File: config.mk
export PLATFORM = ihp-sg13g2
export DESIGN_NAME = wb_stage
export DESIGN_NICKNAME = d
export VERILOG_FILES = /design/src/rtl/wb_stage.sv
export SDC_FILE = /design/constraint.sdc
export NUM_CORES = 1
export LEC_CHECK = 0
export ABC_AREA = 1
export BUFFER_PORTS_ARGS = -buffer_cell sg13g2_buf_2
export CORE_ASPECT_RATIO = 1.1
export CORE_MARGIN = 22
export CORE_UTILIZATION = 62
export CTS_CLUSTER_DIAMETER = 200
export DETAILED_ROUTE_END_ITERATION = 10
export PLACE_DENSITY = 0.9
export REMOVE_ABC_BUFFERS = 1
export SYNTH_ARGS = -nofsm -noshare
export SYNTH_HDL_FRONTEND = slang
export SYNTH_SLANG_ARGS = --single-unit
File: constraint.sdc
create_clock -name clk -period 5.35 [get_ports clk]
set_clock_uncertainty 0.15 [all_clocks]
set_input_delay 0 -clock clk [delete_from_list [all_inputs] [get_ports clk]]
set_output_delay 0 -clock clk [all_outputs]
set_load 0.05 [all_outputs]
File: src/rtl/wb_stage.sv
// wb_stage: two-slot VLIW writeback with 8x32 register file, ZNCV flags and 4 bypassed read ports.
// Optional retired-write counter enabled by defining WB_RETIRE_CNT_EN.
module wb_stage #(
  parameter int NUM_REGS = 8,
  parameter int DATA_W   = 32
) (
  input  logic              clk,
  input  logic              reset,
  input  logic              p4_alu_we,
  input  logic [2:0]        p4_alu_rd,
  input  logic [DATA_W-1:0] p4_alu_aluOut,
  input  logic              p4_mem_we,
  input  logic [2:0]        p4_mem_rd,
  input  logic [DATA_W-1:0] p4_mem_memOut,
  input  logic              p4_mem_byte,
  input  logic              p4_flag_we,
  input  logic              p4_flag_z,
  input  logic              p4_flag_n,
  input  logic              p4_flag_c,
  input  logic              p4_flag_v,
  input  logic [2:0]        id_rs0,
  input  logic [2:0]        id_rs1,
  input  logic [2:0]        id_rs2,
  input  logic [2:0]        id_rs3,
  output logic [DATA_W-1:0] id_rdata0,
  output logic [DATA_W-1:0] id_rdata1,
  output logic [DATA_W-1:0] id_rdata2,
  output logic [DATA_W-1:0] id_rdata3,
  output logic [3:0]        flags_out,
  output logic              wb_conflict,
  output logic [31:0]       retire_cnt
);
  logic [DATA_W-1:0] r_regs [NUM_REGS];
  logic [3:0]        r_flags;
  logic              r_conflict;
  logic [DATA_W-1:0] w_mem_data;
  logic              w_conflict;
  logic [2:0]        w_rs [4];
  logic [DATA_W-1:0] w_rdata [4];
  assign w_mem_data = p4_mem_byte ? {{(DATA_W-8){1'b0}}, p4_mem_memOut[7:0]} : p4_mem_memOut;
  assign w_conflict = p4_alu_we && p4_mem_we && p4_alu_rd == p4_mem_rd && p4_mem_rd != 3'd0;
  assign w_rs = '{id_rs0, id_rs1, id_rs2, id_rs3};
  // MEM bypass outranks ALU so reads agree with what a conflicting edge will store
  for (genvar g = 0; g < 4; g++) begin : g_rd
    assign w_rdata[g] = w_rs[g] == 3'd0 ? '0 :
                        (p4_mem_we && p4_mem_rd == w_rs[g]) ? w_mem_data :
                        (p4_alu_we && p4_alu_rd == w_rs[g]) ? p4_alu_aluOut :
                        r_regs[w_rs[g]];
  end
  assign id_rdata0   = w_rdata[0];
  assign id_rdata1   = w_rdata[1];
  assign id_rdata2   = w_rdata[2];
  assign id_rdata3   = w_rdata[3];
  assign flags_out   = r_flags;
  assign wb_conflict = r_conflict;
  // The MEM write comes last so it overrides the ALU write on a shared rd
  always_ff @(posedge clk or posedge reset) begin
    if (reset) begin
      for (int i = 0; i < NUM_REGS; i++) r_regs[i] <= '0;
      r_flags    <= 4'b0;
      r_conflict <= 1'b0;
    end else begin
      if (p4_alu_we && p4_alu_rd != 3'd0) r_regs[p4_alu_rd] <= p4_alu_aluOut;
      if (p4_mem_we && p4_mem_rd != 3'd0) r_regs[p4_mem_rd] <= w_mem_data;
      if (p4_flag_we) r_flags <= {p4_flag_z, p4_flag_n, p4_flag_c, p4_flag_v};
      r_conflict <= w_conflict;
    end
  end
`ifdef WB_RETIRE_CNT_EN
  logic [31:0] r_retire;
  always_ff @(posedge clk or posedge reset) begin
    if (reset) r_retire <= 32'h0;
    else r_retire <= r_retire + 32'(p4_alu_we) + 32'(p4_mem_we);
  end
  assign retire_cnt = r_retire;
`else
  assign retire_cnt = 32'h0;
`endif
endmodule
==> results of run 1 <==
routing by layer:
layer | part of all wire [%] | vias to the layer above | track usage [%]
Metal3 | 41 | 3795 | 29.27
Metal2 | 37 | 14144 | 45.38
Metal4 | 20 | 270 | 5.915
Metal5 | 1.6 | - | 0.2864
Metal1 | - | 13993 | -
cells in the mapped netlist:
library cell	count	area share, %
nor3_2	37	1.3
a21oi_1	365	7.3
xor2_1	10	0.32
buf_2	122	2.4
nand2_2	63	1.5
tielo	1	0.016
nand3_1	689	14
buf_16	15	1.5
nor2b_1	22	0.44
nor2_2	58	1.4
nor2b_2	11	0.31
inv_1	270	3.2
inv_4	17	0.41
nor2_1	133	2.1
nor4_2	1	0.048
dfrbpq_1	229	25
o21ai_1	330	6.6
nand2b_1	13	0.26
a221oi_1	69	2.2
mux2_1	4	0.16
xnor2_1	8	0.25
nor4_1	1	0.024
a21oi_2	64	2.0
buf_8	97	5.0
nor3_1	71	1.4
buf_4	95	3.0
buf_1	154	2.4
nand2_1	962	15
inv_2	22	0.35
inv_8	9	0.36
a22oi_1	6	0.14
logic make-up after synthesis:
kind of cell,Yosys count,synth area share [%]
mux,4,0.1589
buf+inv,801,18.72
compound gates,834,18.18
simple gates,2061,37.78
flops,229,24.57
xor+xnor,18,0.5722
other cells,1,0.01589
how the worst max path moves through the flow:
| stage | slack, ns | endpoint | cells past startpoint | start |
|---|---|---|---|---|
| after floorplan | 1.12 | flags_out[0] | 1 | reset |
| after global placement | 3.15 | id_rdata0[6] | 15 | id_rs0[0] |
| after detailed placement | 3.10 | id_rdata0[6] | 15 | id_rs0[0] |
| after CTS | 3.00 | id_rdata0[12] | 11 | p4_alu_rd[1] |
| after global routing | 2.81 | r_regs[5] | 10 | p4_alu_rd[1] |
| final | 2.80 | r_regs[5] | 10 | p4_alu_rd[1] |
cell type report:
class                   count  area (um2)
fillers                  3837       24720
flip-flops and latches    229       11220
multi-input cells        2917       25890
clock buffers              42        1883
repair buffers            843        7296
inverters                 318        1978
tie cells                  32       232.2
power groups by stage:
stage | combinational [mW] | clock, mW | sequential (mW)
2_1_floorplan | 1.29 | 0 | 2.90
6_report | 2.13 | 1.73 | 2.95
3_3_place_gp | 1.94 | 0 | 2.93
5_1_grt | 2.27 | 1.77 | 2.96
3_5_place_dp | 1.98 | 0 | 2.94
4_1_cts | 2.06 | 1.70 | 2.93
metrics by stage:
| step | std cells | utilization (%) |
|---|---|---|
| 2_1_floorplan | 3496 | - |
| 3_3_place_gp | 4254 | 61.77 |
| 3_5_place_dp | 4254 | 61.77 |
| 4_1_cts | 4381 | 66.24 |
| 5_1_grt | 4381 | 66.24 |
| 6_report | 4381 | 66.24 |
state kept, by name, summed over array words and instances (netlist names):
register and count:
flags_out 4, r_regs 224, wb_conflict 1
worst max-delay path, stage by stage:
cell	delay, ns
dlygate4sd3_1	0.35
buf_2	0.16
nand2_1	0.11
nor2_1	0.47
buf_1	0.29
buf_1	0.28
buf_1	0.27
nand3_1	0.18
nand3_1	0.07
dlygate4sd3_1	0.37
what timing repair did:
action | 4_1_cts | 5_1_grt
setup endpoints to repair | 0 | 0
hold buffers | 85 | 0
hold endpoints to repair | 177 | 0
setup buffers | 0 | 0
==> flow_summary_export.csv, run 1 <==
group,metric,value,unit
drt,wl_per_cell,35.26,um
layout,drive_above_1_share,12.51,%
layout,syn_to_final_growth,6.203,%
run_status,outcome,"complete, no violations",
setup_path,r2r_start,"r_regs[58]",
setup_path,worstSetupPathType,"in2reg",
global_route,grt_pass1_wl,223900,um
place,dp_hpwl,119400,um
worst_hold_path,hold_start,"p4_alu_aluOut[19]",
drt,vias_per_cell,7.350,
global_route,grt_pass1_vias,28519,
setup_path,crit_path_end_kind,"flip-flop",
logic_synthesis,ys_warn_count,1,
clocking,worstSkewPairLatency,0.26,ns
run,drv_cap,0,
setup_path,reg2regPathDepth,3,
timing,setup_tns,0,ns
timing,finalCritPeriodShare,47.60,%
worst_hold_path,min_path_type,"in2reg",
logic_synthesis,syn-cell-area,45660,um2
timing,layout_min_cycle_time,2.547,ns
clocking,max-clock-path-buffers,3,
clocking,cts.sinks,229,
global_route,grt_overflow,0,
floorplan,start_util,62.37,%
logic_synthesis,seq_area_frac_synth,24.57,%
power,p_int,4.514,mW
global_route,antenna_found_initial,0,
power,switching_power,2.283,mW
global_route,grt_max_degree,9,
drt,drtIter0Drc,4373,
clocking,h-tree-depth,3,
place,port_buffers,224,
worst_hold_path,hold_path_depth,4,
setup_path,start_kind,"input pin",
timing,rsz0062_at_grt,"no",
power,combPwrFrac,31.3,%
timing,max_freq,392.7,MHz
layout,mostFrequentLayoutCells,"nand2_1 (962), nand3_1 (689), buf_1 (534), a21oi_1 (365), o21ai_1 (330)",
drt,num_vias,32202,
clocking,cts_tree,"built",
drt,drtPass1Iterations,5,
timing,max_slew_margin,68.48,%
floorplan,die_width,302.8,um
layout,diodes,0,
power,finalPower,6.799,mW
drt,dr_wl_metal3,63910,um
power,swShare,33.58,%
floorplan,core,73210,um2
floorplan,die_h,328.6,um
place,place_ws,3.095,ns
timing,worstMarginPinSlew,0.7904,ns
timing,finalSetupViolCount,0,
power,p_leak,1838,nW
layout,final_common_cell,"nand2_1",
drt,wl,154500,um
timing,drv_fanout,0,
worst_hold_path,min_to,"r_regs[19]",
floorplan,rows,75,
logic_synthesis,synthDistinctLibCells,31,
timing,whs,0.03550,ns
floorplan,taps,0,
setup_path,cp_max_fo,8,
setup_path,timing.reg2reg.setup_slack,4.26,ns
logic_synthesis,synth.avg_cell_area,11.57,um2
floorplan,fp.dieArea,99490,um2
power,vdd_ir_drop_max,4.783,mV
setup_path,reg2reg_to,"r_regs[58]",
layout,fin_area,48500,um2
timing,slew_violations,0,
logic_synthesis,ys_ff_latch,229,
global_route,track_usage,19.60,%
drt,final_antenna_net_count,0,
timing,finalHoldViolCount,0,
logic_synthesis,synth_cells,3948,
setup_path,cp_data_required_time,5.34,ns
drt,drc_errors,0,
drt,wl_metal4,31100,um
setup_path,arrival,2.54,ns
floorplan,pin_count,257,
place,place_congestion,0.6425,
power,clock_power_share,25.4,%
place,dpl_cell_area,45220,um2
layout,fin_nets,4471,
power,power_frac_seq,43.3,%
clocking,clk_pin_slew,0.03,ns
clocking,root_buffer,"buf_16",
timing,worst_slack,2.803,ns
clocking,cts_made_buffers,38,
drt,drt-metal2-wl,56970,um
power,power_density,140.2,nW/um2
clocking,ctsResizeCount,0,
No activity file was read; power rests on OpenSTA's default activity.
==> run 2, diff against run 1 <==
--- a/config.mk
+++ b/config.mk
@@ -9,10 +9,10 @@
 export BUFFER_PORTS_ARGS = -buffer_cell sg13g2_buf_2
 export CORE_ASPECT_RATIO = 1.1
 export CORE_MARGIN = 22
-export CORE_UTILIZATION = 62
+export CORE_UTILIZATION = 56
 export CTS_CLUSTER_DIAMETER = 200
 export DETAILED_ROUTE_END_ITERATION = 10
-export PLACE_DENSITY = 0.9
+export PLACE_DENSITY = 0.86
 export REMOVE_ABC_BUFFERS = 1
 export SYNTH_ARGS = -nofsm -noshare
 export SYNTH_HDL_FRONTEND = slang
==> constraint.sdc (replaced) <==
create_clock -name clk -period 2.2 [get_ports clk]
set_clock_uncertainty 0.15 [all_clocks]
set_input_delay 0 -clock clk [delete_from_list [all_inputs] [get_ports clk]]
set_output_delay 0 -clock clk [all_outputs]
set_load 0.05 [all_outputs]
==> flow_summary_export.csv, run 2 (synthesis results as in run 1) <==
group,metric,value,unit
run_status,outcome,"complete, no violations",
clocking,h-tree-depth,3,
setup_path,cp_data_required_time,2.05,ns
clocking,postCtsSetupBuffers,0,
worst_hold_path,min_path_type,"in2reg",
timing,max_slew_margin,73.00,%
floorplan,start_util,56.19,%
timing,slew_violations,0,
drt,drtIter0Drc,3630,
timing,rsz0062_at_grt,"no",
power,p_leak,2304,nW
clocking,max-clock-path-buffers,3,
floorplan,fp.dieArea,108600,um2
setup_path,worstSetupPathType,"in2out",
global_route,track_usage,18.24,%
setup_path,start_kind,"input pin",
setup_path,crit_path_end_kind,"output port",
clocking,clk_pin_slew,0.02,ns
timing,worstMarginPinSlew,0.6770,ns
layout,drive_above_1_share,13.48,%
clocking,root_buffer,"buf_16",
timing,finalHoldViolCount,0,
layout,fin_nets,4512,
layout,diodes,0,
drt,wl_metal4,26630,um
clocking,worstSkewPairLatency,0.26,ns
run,drv_cap,0,
drt,drtPass1Iterations,5,
drt,drc_errors,0,
drt,vias_per_cell,7.137,
clocking,cts_made_buffers,38,
timing,max_freq,492.1,MHz
timing,drv_fanout,0,
power,vdd_ir_drop_max,15.21,mV
floorplan,taps,0,
clocking,cts_tree,"built",
layout,largest_reg_flops,224,
layout,final_common_cell,"nand2_1",
floorplan,core,81270,um2
setup_path,cp_max_fo,8,
global_route,antenna_found_initial,0,
timing,finalCritPeriodShare,92.37,%
power,power_density,338.1,nW/um2
floorplan,die_width,316.3,um
layout,final_core_util,60.23,%
clocking,cts.sinks,229,
layout,syn_to_final_growth,7.204,%
timing,layout_min_cycle_time,2.032,ns
clocking,hold_buffers,81,
global_route,busiest_layer,"Metal2",
global_route,grt_use_metal3,29.14,%
drt,num_vias,31559,
place,place_congestion,0.6261,
place,place_ws,0.2976,ns
layout,mostFrequentLayoutCells,"nand2_1 (962), nand3_1 (689), buf_1 (531), a21oi_1 (365), o21ai_1 (330)",
timing,worst_slack,0.1678,ns
global_route,grt_use_metal2,40.19,%
global_route,grt_pass1_vias,28511,
floorplan,pin_count,257,
place,port_buffers,224,
drt,drt-metal2-wl,58120,um
drt,dr_wl_metal3,68330,um
setup_path,arrival,1.88,ns
drt,wl,155200,um
floorplan,rows,79,
timing,finalSetupViolCount,0,
floorplan,die_h,343.5,um
global_route,grt_pass1_wl,225200,um
layout,nFillCells,4532,
global_route,grt_max_degree,9,
drt,final_antenna_net_count,0,
global_route,grt_overflow,0,
clocking,ctsResizeCount,0,
place,dp_hpwl,122400,um
layout,top_register,"r_regs",
global_route,grt_use_metal4,4.835,%
drt,wl_per_cell,35.10,um
-- run 2: cell types whose count changed in the layout (fill, tap and decap cells not counted) --
cell           change
buf_2             +38
buf_8              +6
buf_1              -3
dlygate4sd3_1      -4
buf_4              +4
-- run 2: metal layers --
metal   vias to the layer above  share of wire, %
Metal1                    14085                 -
Metal2                    14110                37
Metal3                     3133                44
Metal4                      231                17
Metal5                        -               1.4
-- run 2: area by class of cell --
cell class / instances / area, um2 / area share (%)
multi-input cells: 2917 / 25890 / 52.88
flip-flops and latches: 229 / 11220 / 22.92
repair buffers: 884 / 7753 / 15.84
inverters: 318 / 1978 / 4.040
clock buffers: 42 / 1883 / 3.847
tie cells: 32 / 232.2 / 0.4744
-- run 2: final timing paths --
| kind | start | to | slack [ns] | cells past startpoint |
|---|---|---|---|---|
| setup / recovery | p4_mem_we | id_rdata1[0] | 0.17 | 12 |
| hold / removal | p4_alu_aluOut[12] | r_regs[12] | 0.05 | 4 |
| setup reg to reg | r_regs[160] | r_regs[160] | 1.01 | 5 |
| hold reg to reg | r_regs[19] | r_regs[19] | 0.15 | 2 |
| max in group asynchronous | reset | r_regs[182] | 1.17 | 5 |
| min in group asynchronous | reset | r_regs[106] | 0.08 | 3 |
-- run 2: critical path, stage by stage --
cell           delay [ns]
dlygate4sd3_1        0.34
buf_2                0.12
inv_4                0.07
a21oi_1              0.08
o21ai_1              0.07
nor2_2               0.36
inv_4                0.18
buf_1                0.23
nand2_1              0.09
nor2_1               0.08
nor2b_1              0.09
buf_2                0.17
-- run 2: power by group --
part | internal [mW] | switching (mW) | total (mW)
clock | 2.75 | 1.46 | 4.21
combinational | 1.60 | 3.57 | 5.17
sequential | 6.64 | 0.525 | 7.17
-- run 2: per-stage QoR --
step	hold WS [ns]	power, mW	cell area (um2)	setup TNS (ns)	cells
floorplan	-0.05122	10.18	39320	-471.16	3496
global placement	0.04056	11.94	45750	0	4299
detailed placement	0.04209	12.04	45750	0	4299
CTS	0.01081	16.29	48950	0	4422
global route	0.02882	17.04	48950	0	4422
finish	0.05394	16.55	48950	0	4422
